--- config.mk ---
export PLATFORM = asap7
export DESIGN_NAME = sar_search
export DESIGN_NICKNAME = d
export VERILOG_FILES = /design/src/rtl/sar_pkg.sv /design/src/rtl/sar_search.sv
export SDC_FILE = /design/constraint.sdc
export NUM_CORES = 1
export LEC_CHECK = 0
export BUFFER_PORTS_ARGS = -buffer_cell BUFx4_ASAP7_75t_R
export CORE_MARGIN = 1
export CORE_UTILIZATION = 40
export CORNER = TC
export CTS_BUF_LIST = BUFx16f_ASAP7_75t_R
export CTS_CLUSTER_SIZE = 28
export DETAILED_ROUTE_END_ITERATION = 8
export HOLD_SLACK_MARGIN = 5.0
export SLEW_MARGIN = 25
export SYNTH_ARGS = -nofsm -noshare
export SYNTH_HDL_FRONTEND = slang
export SYNTH_SLANG_ARGS = --single-unit
export TNS_END_PERCENT = 100
--- constraint.sdc ---
# times in ps, capacitances in fF
create_clock -name clk -period 420 [get_ports clk]
set_clock_uncertainty 5 [all_clocks]
set_input_delay 0 -clock clk [delete_from_list [all_inputs] [get_ports clk]]
set_output_delay 0 -clock clk [all_outputs]
set_load 1 [all_outputs]
--- src/rtl/sar_pkg.sv ---
// sar_pkg: shared state encoding, sizing and verdict helper for the SAR search controller.
//   state_t        : FSM states IDLE / TRIAL / VERIFY
//   DEF_WIDTH      : default search width
//   IDX_W          : bit-index width for the default search width
//   verdict_valid  : true when exactly one comparator flag is high
package sar_pkg;

    typedef enum logic [1:0] {
        IDLE,
        TRIAL,
        VERIFY
    } state_t;

    localparam int DEF_WIDTH = 8;
    localparam int IDX_W     = $clog2(DEF_WIDTH);

    function automatic logic verdict_valid(input logic lt, input logic eq, input logic gt);
        // An odd number of flags that is not all three means exactly one.
        return (lt ^ eq ^ gt) && !(lt && eq && gt);
    endfunction

endpackage

--- src/rtl/sar_search.sv ---
// sar_search: successive-approximation controller that hunts a target hidden behind a comparator.
//   clk       : clock, rising edge
//   rst       : asynchronous active-high reset
//   start_i   : begin a search (sampled only in IDLE)
//   lt_i      : comparator verdict guess < target
//   eq_i      : comparator verdict guess == target
//   gt_i      : comparator verdict guess > target
//   guess_o   : registered trial value for the comparator
//   busy_o    : search in progress
//   done_o    : one-cycle pulse on the terminating edge
//   found_o   : search ended on an eq verdict (held until next start)
//   error_o   : search aborted on an invalid verdict (held until next start)
//   result_o  : final value (held until next start)
module sar_search
    import sar_pkg::*;
#(
    parameter int WIDTH = DEF_WIDTH
) (
    input  logic             clk,
    input  logic             rst,
    input  logic             start_i,
    input  logic             lt_i,
    input  logic             eq_i,
    input  logic             gt_i,
    output logic [WIDTH-1:0] guess_o,
    output logic             busy_o,
    output logic             done_o,
    output logic             found_o,
    output logic             error_o,
    output logic [WIDTH-1:0] result_o
);

    localparam int IW = $clog2(WIDTH);

    state_t           state_q, state_d;
    logic [WIDTH-1:0] acc_q, acc_d;
    logic [WIDTH-1:0] guess_q, guess_d;
    logic [WIDTH-1:0] result_q, result_d;
    logic [IW-1:0]    i_q, i_d;
    logic             busy_q, busy_d;
    logic             done_q, done_d;
    logic             found_q, found_d;
    logic             error_q, error_d;

    logic             valid;
    logic [WIDTH-1:0] bit_cur, bit_nxt, acc_n;

    assign valid   = verdict_valid(lt_i, eq_i, gt_i);
    assign bit_cur = WIDTH'(1) << i_q;
    // Only used while i_q > 0, so the wrap at i_q == 0 never reaches guess.
    assign bit_nxt = WIDTH'(1) << (i_q - IW'(1));
    // lt means the trial bit is still below the target and is kept.
    assign acc_n   = lt_i ? (acc_q | bit_cur) : (acc_q & ~bit_cur);

    always_comb begin
        state_d  = state_q;
        acc_d    = acc_q;
        guess_d  = guess_q;
        result_d = result_q;
        i_d      = i_q;
        busy_d   = busy_q;
        done_d   = 1'b0;
        found_d  = found_q;
        error_d  = error_q;
        case (state_q)
            IDLE: begin
                guess_d = '0;
                if (start_i) begin
                    acc_d    = '0;
                    i_d      = IW'(WIDTH - 1);
                    guess_d  = WIDTH'(1) << (WIDTH - 1);
                    result_d = '0;
                    found_d  = 1'b0;
                    error_d  = 1'b0;
                    busy_d   = 1'b1;
                    state_d  = TRIAL;
                end
            end
            TRIAL: begin
                if (!valid || eq_i) begin
                    // Terminate: eq exits early with the trial, invalid keeps the partial acc.
                    error_d  = !valid;
                    found_d  = valid;
                    result_d = valid ? guess_q : acc_q;
                    done_d   = 1'b1;
                    busy_d   = 1'b0;
                    guess_d  = '0;
                    state_d  = IDLE;
                end else if (i_q != '0) begin
                    acc_d   = acc_n;
                    i_d     = i_q - IW'(1);
                    guess_d = acc_n | bit_nxt;
                end else begin
                    acc_d   = acc_n;
                    guess_d = acc_n;
                    state_d = VERIFY;
                end
            end
            VERIFY: begin
                // lt/gt here means the target moved during the search.
                found_d  = valid && eq_i;
                error_d  = !valid;
                result_d = acc_q;
                done_d   = 1'b1;
                busy_d   = 1'b0;
                guess_d  = '0;
                state_d  = IDLE;
            end
            default: begin
                guess_d = '0;
                busy_d  = 1'b0;
                state_d = IDLE;
            end
        endcase
    end

    always_ff @(posedge clk or posedge rst) begin
        if (rst) begin
            state_q  <= IDLE;
            acc_q    <= '0;
            guess_q  <= '0;
            result_q <= '0;
            i_q      <= '0;
            busy_q   <= 1'b0;
            done_q   <= 1'b0;
            found_q  <= 1'b0;
            error_q  <= 1'b0;
        end else begin
            state_q  <= state_d;
            acc_q    <= acc_d;
            guess_q  <= guess_d;
            result_q <= result_d;
            i_q      <= i_d;
            busy_q   <= busy_d;
            done_q   <= done_d;
            found_q  <= found_d;
            error_q  <= error_d;
        end
    end

    assign guess_o  = guess_q;
    assign busy_o   = busy_q;
    assign done_o   = done_q;
    assign found_o  = found_q;
    assign error_o  = error_q;
    assign result_o = result_q;

endmodule

--- asap7_excerpts/config.mk ---
# Some lines of asap7/config.mk
# The design's config.mk overrides what is set with ?=.
export DONT_USE_CELLS          = *x1p*_ASAP7* *xp*_ASAP7*
export DONT_USE_CELLS          += SDF* ICG*
export PLACE_DENSITY ?= 0.60
export MIN_ROUTING_LAYER       ?= M2
export MIN_CLK_ROUTING_LAYER   ?= M4
export MAX_ROUTING_LAYER       ?= M7
--- asap7_excerpts/tech.lef ---
# Some lines of asap7/lef/asap7_tech_1x_201209.lef
LAYER M2
  TYPE ROUTING ;
  DIRECTION HORIZONTAL ;
  WIDTH 0.018 ;
  PITCH 0.045 0.036 ;
END M2
LAYER M3
  TYPE ROUTING ;
  DIRECTION VERTICAL ;
  PITCH 0.036 ;
  WIDTH 0.018 ;
END M3
LAYER M4
  TYPE ROUTING ;
  DIRECTION HORIZONTAL ;
  PITCH 0.048 ;
  WIDTH 0.024 ;
END M4
LAYER M5
  TYPE ROUTING ;
  DIRECTION VERTICAL ;
  PITCH 0.048 ;
  WIDTH 0.024 ;
END M5
LAYER M6
  TYPE ROUTING ;
  DIRECTION HORIZONTAL ;
  PITCH 0.064 ;
  WIDTH 0.032 ;
END M6
LAYER M7
  TYPE ROUTING ;
  DIRECTION VERTICAL ;
  PITCH 0.064 ;
  WIDTH 0.032 ;
  TYPE ROUTING ;
  DIRECTION VERTICAL ;
END M7
# Some lines of asap7/lef/asap7sc7p5t_28_R_1x_220121a.lef
SITE asap7sc7p5t
  CLASS CORE ;
  SIZE 0.054 BY 0.270 ;
END asap7sc7p5t
--- asap7_excerpts/setRC.tcl ---
# Some lines of asap7/setRC.tcl
# kohm/um and fF/um, for estimates until the routed wires are extracted.
set_layer_rc -layer M2 -resistance 4.62311E-02 -capacitance 1.84542E-01
set_layer_rc -layer M3 -resistance 3.63251E-02 -capacitance 1.53955E-01
set_layer_rc -layer M4 -resistance 2.03083E-02 -capacitance 1.89434E-01
set_layer_rc -layer M5 -resistance 1.93005E-02 -capacitance 1.71593E-01
set_layer_rc -layer M6 -resistance 1.18619E-02 -capacitance 1.76146E-01
set_layer_rc -layer M7 -resistance 1.25311E-02 -capacitance 1.47030E-01
set_wire_rc -signal -resistance 3.23151E-02 -capacitance 1.73323E-01
set_wire_rc -clock -resistance 5.13971E-02 -capacitance 1.44549E-01
--- asap7_excerpts/cells.lib ---
/* An excerpt, not the whole library; the values are those that the flow read. Cells: for some kinds
   of gate, the type with the most instances after synthesis (run 1). It also covers part of the
   worst setup path after layout (run 1). Delay tables are given for some arcs of that path, cut to
   the rows and columns near its slews and loads. Where several tables fit an arc's edges, the
   slowest sets its delay; tables that set no delay on this path are left out. Units and nominal
   conditions, the same in each file, are given once. Everything else is left out. */
/* asap7/lib/NLDM/asap7sc7p5t_AO_RVT_TT_nldm_211120.lib.gz */
library (asap7sc7p5t_AO_RVT_TT_nldm_211120) {
  delay_model : table_lookup;
  capacitive_load_unit (1,ff);
  leakage_power_unit : "1pW";
  time_unit : "1ps";
  voltage_unit : "1V";
  nom_temperature : 25;
  nom_voltage : 0.7;
  operating_conditions (PVT_0P7V_25C) {
    process : 1;
    temperature : 25;
    voltage : 0.7;
  }
  lu_table_template (delay_template_7x7_x1) {
    variable_1 : input_net_transition;
    variable_2 : total_output_net_capacitance;
  }
  cell (AO32x1_ASAP7_75t_R) {
    area : 0.11664;
    leakage_power () {
      value : 118.948;
    }
    pin (Y) {
      direction : output;
      function : "(A1 * A2 * A3) + (B1 * B2)";
      timing () {
        related_pin : "A2";
        timing_sense : positive_unate;
        timing_type : combinational;
        when : "(A1 * A3 * B1 * !B2)";
        cell_rise (delay_template_7x7_x1) {
          index_1 ("20, 40, 80");
          index_2 ("0.72, 1.44");
          values ( \
            "26.1772, 29.9335", \
            "30.3309, 34.1626", \
            "36.3671, 40.2398" \
          );
        }
      }
    }
    pin (A1) {
      direction : input;
      capacitance : 0.502399;
      rise_capacitance : 0.498511;
      fall_capacitance : 0.502399;
    }
    pin (A2) {
      direction : input;
      capacitance : 0.416872;
      rise_capacitance : 0.416872;
      fall_capacitance : 0.413182;
    }
    pin (A3) {
      direction : input;
      capacitance : 0.465327;
      rise_capacitance : 0.465327;
      fall_capacitance : 0.461051;
    }
    pin (B1) {
      direction : input;
      capacitance : 0.443051;
      rise_capacitance : 0.443051;
      fall_capacitance : 0.443037;
    }
    pin (B2) {
      direction : input;
      capacitance : 0.401133;
      rise_capacitance : 0.401133;
      fall_capacitance : 0.395474;
    }
  }
}
/* asap7/lib/NLDM/asap7sc7p5t_INVBUF_RVT_TT_nldm_220122.lib.gz */
library (asap7sc7p5t_INVBUF_RVT_TT_nldm_211120) {
  lu_table_template (delay_template_7x7_x1) {
    variable_1 : input_net_transition;
    variable_2 : total_output_net_capacitance;
  }
  cell (INVx1_ASAP7_75t_R) {
    area : 0.04374;
    leakage_power () {
      value : 51.1588;
    }
    pin (Y) {
      direction : output;
      function : "!A";
      timing () {
        related_pin : "A";
        timing_sense : negative_unate;
        timing_type : combinational;
        cell_rise (delay_template_7x7_x1) {
          index_1 ("40, 80, 160");
          index_2 ("5.76, 11.52, 23.04");
          values ( \
            "39.9619, 62.513, 107.798", \
            "54.3196, 77.9532, 123.03", \
            "74.7708, 106.1, 154.007" \
          );
        }
      }
    }
    pin (A) {
      direction : input;
      capacitance : 0.619928;
      rise_capacitance : 0.619928;
      fall_capacitance : 0.619647;
    }
  }
}
/* asap7/lib/NLDM/asap7sc7p5t_SEQ_RVT_TT_nldm_220123.lib */
library (asap7sc7p5t_SEQ_RVT_TT_nldm_220123) {
  lu_table_template (delay_template_7x7) {
    variable_1 : input_net_transition;
    variable_2 : total_output_net_capacitance;
  }
  cell (DFFASRHQNx1_ASAP7_75t_R) {
    area : 0.37908;
    leakage_power () {
      value : 288.555;
    }
    pin (QN) {
      direction : output;
      function : "IQN";
      timing () {
        related_pin : "CLK";
        timing_sense : non_unate;
        timing_type : rising_edge;
        cell_fall (delay_template_7x7) {
          index_1 ("5, 10, 20");
          index_2 ("2.88, 5.76, 11.52");
          values ( \
            "67.2161, 80.6453, 102.26", \
            "68.9454, 82.3745, 103.994", \
            "72.3062, 85.7377, 107.359" \
          );
        }
      }
    }
    pin (CLK) {
      direction : input;
      capacitance : 0.462899;
      rise_capacitance : 0.462899;
      fall_capacitance : 0.461096;
    }
    pin (D) {
      direction : input;
      capacitance : 0.561679;
      rise_capacitance : 0.561679;
      fall_capacitance : 0.558755;
    }
    pin (RESETN) {
      direction : input;
      capacitance : 0.73979;
      rise_capacitance : 0.73979;
      fall_capacitance : 0.737324;
    }
    pin (SETN) {
      direction : input;
      capacitance : 1.07945;
      rise_capacitance : 1.07724;
      fall_capacitance : 1.07945;
    }
    ff (IQN,IQNN) {
      clear : "!SETN";
      clocked_on : "CLK";
      next_state : "!D";
      preset : "!RESETN";
    }
  }
}
/* asap7/lib/NLDM/asap7sc7p5t_SIMPLE_RVT_TT_nldm_211120.lib.gz */
library (asap7sc7p5t_SIMPLE_RVT_TT_nldm_211120) {
  lu_table_template (delay_template_7x7_x1) {
    variable_1 : input_net_transition;
    variable_2 : total_output_net_capacitance;
  }
  cell (AND4x1_ASAP7_75t_R) {
    area : 0.10206;
    leakage_power () {
      value : 92.1278;
    }
    pin (Y) {
      direction : output;
      function : "(A * B * C * D)";
    }
    pin (A) {
      direction : input;
      capacitance : 0.59462;
      rise_capacitance : 0.593463;
      fall_capacitance : 0.59462;
    }
    pin (B) {
      direction : input;
      capacitance : 0.552521;
      rise_capacitance : 0.552521;
      fall_capacitance : 0.541169;
    }
    pin (C) {
      direction : input;
      capacitance : 0.549304;
      rise_capacitance : 0.549304;
      fall_capacitance : 0.53609;
    }
    pin (D) {
      direction : input;
      capacitance : 0.567779;
      rise_capacitance : 0.567779;
      fall_capacitance : 0.554802;
    }
  }
  cell (AND4x2_ASAP7_75t_R) {
    area : 0.11664;
    pin (Y) {
      direction : output;
      function : "(A * B * C * D)";
      timing () {
        related_pin : "D";
        timing_sense : positive_unate;
        timing_type : combinational;
        cell_rise (delay_template_7x7_x1) {
          index_1 ("20, 40");
          index_2 ("2.88, 5.76");
          values ( \
            "43.1163, 50.7862", \
            "45.8647, 53.5304" \
          );
        }
      }
    }
    pin (A) {
      direction : input;
      capacitance : 0.594102;
      rise_capacitance : 0.593134;
      fall_capacitance : 0.594102;
    }
    pin (B) {
      direction : input;
      capacitance : 0.551155;
      rise_capacitance : 0.551155;
      fall_capacitance : 0.540222;
    }
    pin (C) {
      direction : input;
      capacitance : 0.548683;
      rise_capacitance : 0.548683;
      fall_capacitance : 0.536434;
    }
    pin (D) {
      direction : input;
      capacitance : 0.565816;
      rise_capacitance : 0.565816;
      fall_capacitance : 0.553128;
    }
  }
}
# Use of the excerpt's cells after synthesis (run 1)
[synth_cell_usage] lib_cell="INVx1" n=40 area_um2=1.750
[synth_cell_usage] lib_cell="DFFASRHQNx1" n=33 area_um2=12.510
[synth_cell_usage] lib_cell="AO32x1" n=20 area_um2=2.333
[synth_cell_usage] lib_cell="AND4x1" n=11 area_um2=1.123
[synth_cell_usage] lib_cell="AND4x2" n=2 area_um2=0.233
[synth_cell_usage] lib_cell="other types (28)" n=96 area_um2=10.512
[synth_cell_usage] lib_cell="all cells" n=202 area_um2=28.460

# Cell delays on the worst setup path of the routed design (run 1)
# With extracted wires. A load is pins plus wire; the timer also models wire resistance, so a delay can differ from the table's value at that load.
[layout_launch] path_type="register to register" launch_clk_at_ps=38.9
[layout_path_arcs] lib_cell="DFFASRHQNx1" pins="CLK->QN" edge_in_out="rise->fall" input_wire_delay_ps=0.0 input_transition_ps=9.6 load_fF=6.40 cell_delay_ps=84.3 t_out_ps=123.2
[layout_path_arcs] lib_cell="INVx1" pins="A->Y" edge_in_out="fall->rise" input_wire_delay_ps=0.3 input_transition_ps=62.5 load_fF=9.65 cell_delay_ps=63.1 t_out_ps=186.6
[layout_path_arcs] lib_cell="AND4x2" pins="A->Y" edge_in_out="rise->rise" input_wire_delay_ps=0.7 input_transition_ps=96.8 load_fF=4.91 cell_delay_ps=64.1 t_out_ps=251.4
[layout_path_arcs] lib_cell="AND4x2" pins="D->Y" edge_in_out="rise->rise" input_wire_delay_ps=0.3 input_transition_ps=34.7 load_fF=4.91 cell_delay_ps=50.2 t_out_ps=301.9
[layout_path_arcs] lib_cell="AO32x1" pins="A2->Y" edge_in_out="rise->rise" input_wire_delay_ps=0.9 input_transition_ps=34.8 load_fF=0.60 cell_delay_ps=28.6 t_out_ps=331.4
[layout_capture] arrival_time_ps=331.4 required_time_ps=434.9 slack_ps=103.4

==> results of run 1 <==
-- what timing repair did --
| item | CTS | global route |
|---|---|---|
| setup buffers | 0 | 0 |
| hold buffers | 2 | 0 |
| hold endpoints to repair | 34 | 0 |
-- flip-flops by register name (all words and copies together), names as in the netlist --
signal / cells
acc_q: 8
busy_o: 1
done_o: 1
error_o: 1
found_o: 1
guess_o: 8
i_q: 3
result_o: 8
state_q: 2
-- cell type report --
type,instances,area (um2),share of cell area [%]
clock buffers,5,1.60,4.61
clock inverters,3,0.175,0.503
inverters,40,1.75,5.03
multi-input cells,114,12.7,36.5
flip-flops and latches,33,12.5,35.9
well taps,60,1.75,5.03
tie cells,33,1.44,4.15
repair buffers,29,2.87,8.25
-- report_power, final --
part / switching [mW] / internal (mW) / total [mW]
Combinational: 0.0356 / 0.0334 / 0.0690
Sequential: 0.00664 / 0.0766 / 0.0832
Clock: 0.0405 / 0.0840 / 0.124
Total: 0.0827 / 0.194 / 0.277
-- cells by family (layout without fill, tap and decap cells) --
group	count (synthesis)	in the layout	share of synthesized area (%)
AOI/OAI and AO/OA	63	63	26.7
other	1	33	0.154
buffers and inverters	54	77	11.3
xor gates and xnor gates	4	4	2.36
DFF	33	33	44.0
and+or+nand+nor	47	47	15.5
-- metal layers --
| layer | wire length [um] | share of wire, % | track usage [%] | vias up |
|---|---|---|---|---|
| M7 | 0 | 0 | 0 | - |
| M6 | 0 | 0 | 0 | 0 |
| M5 | 18 | 3.2 | 2.11 | 0 |
| M4 | 50 | 8.9 | 2.07 | 20 |
| M3 | 279 | 50 | 12.6 | 113 |
| M2 | 214 | 38 | 14.7 | 1134 |
| M1 | - | - | - | 792 |
-- worst max path at each step --
| stage | endpoint | cells past startpoint | slack (ps) | startpoint |
|---|---|---|---|---|
| 2_1_floorplan | acc_q[6] | 5 | 172 | state_q[0] |
| 3_3_place_gp | acc_q[5] | 4 | 109 | state_q[0] |
| 3_5_place_dp | acc_q[2] | 4 | 106 | state_q[0] |
| 4_1_cts | acc_q[2] | 4 | 106 | state_q[0] |
| 5_1_grt | acc_q[2] | 4 | 95 | state_q[0] |
| 6_report | acc_q[3] | 4 | 103 | state_q[0] |
-- through the flow --
step | area, um2 | cells | power [mW]
2_1_floorplan | 29.9 | 234 | 0.137
3_3_place_gp | 32.9 | 307 | 0.153
3_5_place_dp | 32.9 | 307 | 0.153
4_1_cts | 34.8 | 317 | 0.279
5_1_grt | 34.8 | 317 | 0.286
6_report | 34.8 | 317 | 0.277
-- cells in the mapped netlist --
master / instances
INVx1_ASAP7_75t_R: 40
DFFASRHQNx1_ASAP7_75t_R: 33
AO32x1_ASAP7_75t_R: 20
AND4x1_ASAP7_75t_R: 11
BUFx2_ASAP7_75t_R: 8
OA21x2_ASAP7_75t_R: 8
OA22x2_ASAP7_75t_R: 8
OR3x1_ASAP7_75t_R: 8
AO21x1_ASAP7_75t_R: 7
OAI21x1_ASAP7_75t_R: 7
NAND2x1_ASAP7_75t_R: 6
AND3x1_ASAP7_75t_R: 5
NOR2x1_ASAP7_75t_R: 5
AND2x2_ASAP7_75t_R: 4
AO22x1_ASAP7_75t_R: 3
AOI21x1_ASAP7_75t_R: 3
BUFx6f_ASAP7_75t_R: 3
AND4x2_ASAP7_75t_R: 2
AO22x2_ASAP7_75t_R: 2
BUFx3_ASAP7_75t_R: 2
OA211x2_ASAP7_75t_R: 2
OR2x2_ASAP7_75t_R: 2
OR4x1_ASAP7_75t_R: 2
XOR2x2_ASAP7_75t_R: 2
AND5x1_ASAP7_75t_R: 1
AO211x2_ASAP7_75t_R: 1
AO221x1_ASAP7_75t_R: 1
BUFx12f_ASAP7_75t_R: 1
OA31x2_ASAP7_75t_R: 1
OR4x2_ASAP7_75t_R: 1
TIEHIx1_ASAP7_75t_R: 1
XNOR2x1_ASAP7_75t_R: 1
XOR2x1_ASAP7_75t_R: 1
-- critical path, stage by stage (launching register included) --
cell	delay [ps]
DFFASRHQNx1_ASAP7_75t_R	84
INVx1_ASAP7_75t_R	63
AND4x2_ASAP7_75t_R	64
AND4x2_ASAP7_75t_R	50
AO32x1_ASAP7_75t_R	29
==> out/summary.txt, run 1 <==
========================================================================================
Status                                                                      complete, no violations
Number of core rows                                                                   30
Global-route wire length before repair                                            910 um
Total vias in the final route                                                       2059
Clock latency on the worst-skew pair                                               39 ps
Input/output buffers                                                                  25
Max Cap Violations                                                                     0
Initial core utilization                                                           42.0%
Synth warn                                                                             1
Initial DRC count                                                                     77
Pwr Density                                                                  7950 mW/mm2
Final wirelength                                                                  563 um
Final critical path time including I/O delays and setup                           317 ps
CTS tree                                                                           built
Post-synthesis instance total                                                        202
Count of antenna-violating nets left after detailed routing                            0
Leakage power total                                                              24.8 nW
Destination of the worst register-to-register timing path                       acc_q[3]
Residual DRC count                                                                     0
Worst EP arrival                                                                  331 ps
Clock net sink count                                                                  33
Hold-critical path depth                                                               3
Worst setup slack before clock tree synthesis                                     106 ps
Most frequent standard cell in the layout excluding fill and tap cells      INVx1_ASAP7_75t_R
Placer congestion estimate                                                         0.517
Deepest clock path buffer count                                                        2
Post-CTS Resized                                                                       0
CTS root buf                                                                BUFx16f_ASAP7_75t_R
F_max                                                                           3160 MHz
CP Launch Type                                                                      flop
Layout filler cell count                                                             369
Area of the mapped netlist                                                      28.5 um2
Final setup violating endpoints                                                        0
Post-synthesis cell type count                                                        33
Number of buffers created by CTS                                                       5
Worst Hold Margin                                                                6.69 ps
Mean Syn Cell Area                                                             0.141 um2
Worst-path clk slew                                                                10 ps
FF-to-FF Start                                                                state_q[0]
Total Die Area                                                                   109 um2
Via density per instance                                                            6.50
Aggregate global routing overflow                                                      0
Top Ports                                                                             26
Portion of the clock cycle consumed by the worst path in the final layout          75.4%
Startpoint of the tightest hold check path                                       start_i
Drt wl/cell                                                                      1.78 um
Largest net degree at the start of global routing                                     34
Critical Path Sink Type                                                             flop
Number of global-route vias before repair                                           1900
Seq/Total Area, Yosys                                                              44.0%
GRT Util Overall                                                                   6.45%
Synthesis-stage register bit count                                                    33
Worst reg2reg setup slack                                                         103 ps
Commonest cells after routing, fill and taps aside                          INVx1_ASAP7_75t_R (41), DFFASRHQNx1_ASAP7_75t_R (33), TIEHIx1_ASAP7_75t_R (33)
Sum of negative setup slack                                                         0 ps
Diode insertion count for antenna repair                                               0
Share of cells above drive strength 1                                              26.8%
Floorplan die height                                                             10.4 um
Fin. Hold Viols                                                                        0
Transition at the pin with the smallest max-transition slack                      107 ps
Final core occ                                                                     51.3%
Pre-antenna DRT Iters                                                                  3
Area of the core region                                                         67.8 um2
CP max FO                                                                             14
Kind of path behind the tightest hold check                                    in -> reg
Hold path endpoint                                                                busy_o
Max transition margin                                                              66.7%
HPWL after detailed placement                                                     408 um
Leading cell types by total area after synthesis                            DFFASRHQNx1_ASAP7_75t_R (44%), AO32x1_ASAP7_75t_R (8.2%), INVx1_ASAP7_75t_R (6.1%), OA22x2_ASAP7_75t_R (4.1%), AND4x1_ASAP7_75t_R (3.9%)
Count of cells along the worst register-to-register path                               4
IR drop worst, VDD                                                               3.00 mV
Share of the synthesized area in the top cell type                                 44.0%
Post-layout net count                                                                262
Unrepaired setup endpoints after global routing                                    false
Class of the most critical setup path                                         reg -> reg
Data required, critical path                                                      435 ps
Synth area leader                                                           DFFASRHQNx1_ASAP7_75t_R
Die boundary width                                                               10.4 um
Layout area overhead                                                               22.3%
Setup ws final                                                                    103 ps
Final Max Slew Viols                                                                   0
Htree depth                                                                            2
========================================================================================
Power figures use the tool's default switching activity.
==> run 2, diff against run 1 <==
- clock period: 420 -> 280 ps (I/O delays scaled with it)
==> run 2 against run 1 <==
  * Count of clock-buffer cells in the layout did not move
  * Global-route usage barely moved
  * Via count rose by 2.5%
  * Power rose by 52%
  * Cell area rose by 1.5%
  * Critical endpoint is now result_o[1]
  * Largest power group unchanged
  * Register-to-register slack got worse by 82 ps
  * Worst setup slack got worse by 82 ps
  * Die area did not move
  * Largest cell class unchanged
  * Highest routed layer unchanged
  * Final cell count rose by 1.9%
==> out/summary.txt, run 2 (same netlist as run 1, synthesis figures left out) <==
========================================================================================
Portion of the clock cycle consumed by the worst path in the final layout          92.4%   +17 points
Commonest cells after routing, fill and taps aside                          INVx1_ASAP7_75t_R (40), DFFASRHQNx1_ASAP7_75t_R (33), TIEHIx1_ASAP7_75t_R (33)
Initial core utilization                                                           42.0%   unchanged
Drt wl/cell                                                                      1.71 um   -3.9%
CP bufs+invs                                                                           1   unchanged
Kind of path behind the tightest hold check                                    in -> reg
Final critical path time including I/O delays and setup                           259 ps   -58.0 ps
Final Max Slew Viols                                                                   0   unchanged
Worst reg2reg setup slack                                                          21 ps   -82 ps
Number of setup buffers added after CTS                                                0   unchanged
F_max                                                                           3870 MHz   +22%
Placed cells                                                                         313   +2.0%
Clock latency on the worst-skew pair                                               39 ps   about the same
Pre-antenna DRT Iters                                                                  3   unchanged
Transition at the pin with the smallest max-transition slack                      102 ps   -4.30 ps
Placer congestion estimate                                                         0.555   +7.3%
Slowest stage cell, crit path                                               DFFASRHQNx1_ASAP7_75t_R
CP max FO                                                                             16   +2
FF-to-FF Start                                                                state_q[1]
Area of the core region                                                         67.8 um2   unchanged
Hold-critical path depth                                                               3   unchanged
Max Cap Violations                                                                     0   unchanged
Sum of negative setup slack                                                         0 ps   unchanged
Hold path endpoint                                                                busy_o
Diode insertion count for antenna repair                                               0   unchanged
Status                                                                      complete, no violations
Largest net degree at the start of global routing                                     34   unchanged
Leakage power total                                                              25.6 nW   +3.3%
List of cells traversed by the critical path                                BUFx3, AO21x1, NAND2x1, OA22x2
Global-route wire length before repair                                            917 um   +0.77%
CTS tree                                                                           built
Data required, critical path                                                      296 ps   -139 ps
Gate power share                                                                   26.4%   +1.4 points
Area post-placement                                                             33.4 um2   +1.6%
Worst EP arrival                                                                  275 ps   -57 ps
Number of core rows                                                                   30   unchanged
Setup ws final                                                                   21.4 ps   -82.0 ps
Total vias in the final route                                                       2110   +2.5%
Via density per instance                                                            6.53   +0.57%
HPWL after detailed placement                                                     411 um   +0.64%
Final Non-Filler Cells                                                               323   +1.9%
Post-layout power                                                                 420 uW   +52%
Critical Path Sink Type                                                             flop
CP Launch Type                                                                      flop
Number of buffers created by CTS                                                       5   unchanged
Final setup violating endpoints                                                        0   unchanged
Pwr Density                                                                 11900 mW/mm2   +50%
Clock net sink count                                                                  33   unchanged
GRT Util Overall                                                                   6.46%   +0.0088 points
Htree depth                                                                            2   unchanged
Share of cells above drive strength 1                                              28.9%   +2.0 points
Aggregate global routing overflow                                                      0   unchanged
Class of the most critical setup path                                         reg -> reg
NetSw                                                                             126 uW   +52%
Startpoint of the tightest hold check path                                       start_i
Fin. Hold Viols                                                                        0   unchanged
Family with the most delay on the worst path                                compound AO/OA/AOI/OAI gates
Residual DRC count                                                                     0   unchanged
Number of global-route vias before repair                                           1911   +0.58%
Initial DRC count                                                                     65   -16%
IR drop worst, VDD                                                               5.42 mV   +81%
Count of antenna-violating nets left after detailed routing                            0   unchanged
Max transition margin                                                              68.0%   +1.3 points
Unrepaired setup endpoints after global routing                                    false
Int Pwr                                                                           294 uW   +52%
Destination of the worst register-to-register timing path                    result_o[1]
Layout area overhead                                                               24.1%
Input/output buffers                                                                  25   unchanged
Largest stage delay, worst path                                                    59 ps   -26 ps
Post-layout net count                                                                268   +2.3%
Total Die Area                                                                   109 um2   unchanged
Worst setup slack before clock tree synthesis                                    25.5 ps   -80.1 ps
Floorplan die height                                                             10.4 um   unchanged
Design Area, Final                                                              35.3 um2   +1.5%
Worst-path clk slew                                                                10 ps   about the same
Switching power as a share of total power                                          29.9%   +0.032 points
CTS root buf                                                                BUFx16f_ASAP7_75t_R
Die boundary width                                                               10.4 um   unchanged
Deepest clock path buffer count                                                        2   unchanged
Count of cells along the worst register-to-register path                               4   unchanged
Part of the total power dissipated in the clock network                            44.6%   -0.4 points
Most frequent standard cell in the layout excluding fill and tap cells      INVx1_ASAP7_75t_R
Final wirelength                                                                  551 um   -2.1%
Register share of total power                                                      29.0%   -1.1 points
Top Ports                                                                             26   unchanged
========================================================================================
[run 2: worst register-to-register path, stage by stage, from the launching register on]
cell and delay (ps):
DFFASRHQNx1_ASAP7_75t_R 59, BUFx3_ASAP7_75t_R 35, AO21x1_ASAP7_75t_R 48, NAND2x1_ASAP7_75t_R 55, OA22x2_ASAP7_75t_R 39
[run 2: metrics by stage]
stage,hold WS [ps],util (%)
final,6.09,52.1
after detailed placement,31.0,49.3
after CTS,5.01,52.1
after global placement,30.9,49.3
after global routing,5.45,52.1
after floorplan,5.49,-
[run 2: area by class of cell]
cell class,instances,area (um2)
clock inverter,3,0.175
inverter,40,1.75
tap,60,1.75
clock buffer,5,1.60
timing repair buffer,35,3.40
tie,33,1.44
multi-input combinational,114,12.7
sequential,33,12.5
fill,374,32.5
[run 2: repair_timing]
| item | CTS | global route |
|---|---|---|
| hold buffers | 2 | 0 |
| setup endpoints to repair | 0 | 0 |
| resized for setup | 0 | 0 |
| hold endpoints to repair | 34 | 0 |
[run 2: routing by layer]
metal / vias up / routed length [um] / GRT usage (%)
M7: - / 0 / 0
M6: 0 / 0 / 0
M5: 0 / 18 / 2.04
M4: 21 / 47 / 2.03
M3: 118 / 272 / 13.0
M2: 1167 / 213 / 14.5
M1: 804 / - / -
[run 2: worst max path at each step]
stage	startpoint	endpoint	slack, ps	cells after the start
final	state_q[1]	result_o[1]	21	4
after global routing	state_q[1]	result_o[7]	13	4
after CTS	state_q[1]	result_o[1]	24	4
after detailed placement	state_q[1]	result_o[2]	26	4
after global placement	state_q[1]	result_o[2]	29	4
after floorplan	state_q[0]	acc_q[6]	32	5
[run 2: power groups by stage]
stage          Clock, mW  Combinational, mW  Sequential (mW)
2_1_floorplan          0             0.0840            0.121
3_3_place_gp           0              0.110            0.123
3_5_place_dp           0              0.111            0.124
4_1_cts            0.188              0.111            0.122
5_1_grt            0.193              0.117            0.123
6_report           0.187              0.111            0.122
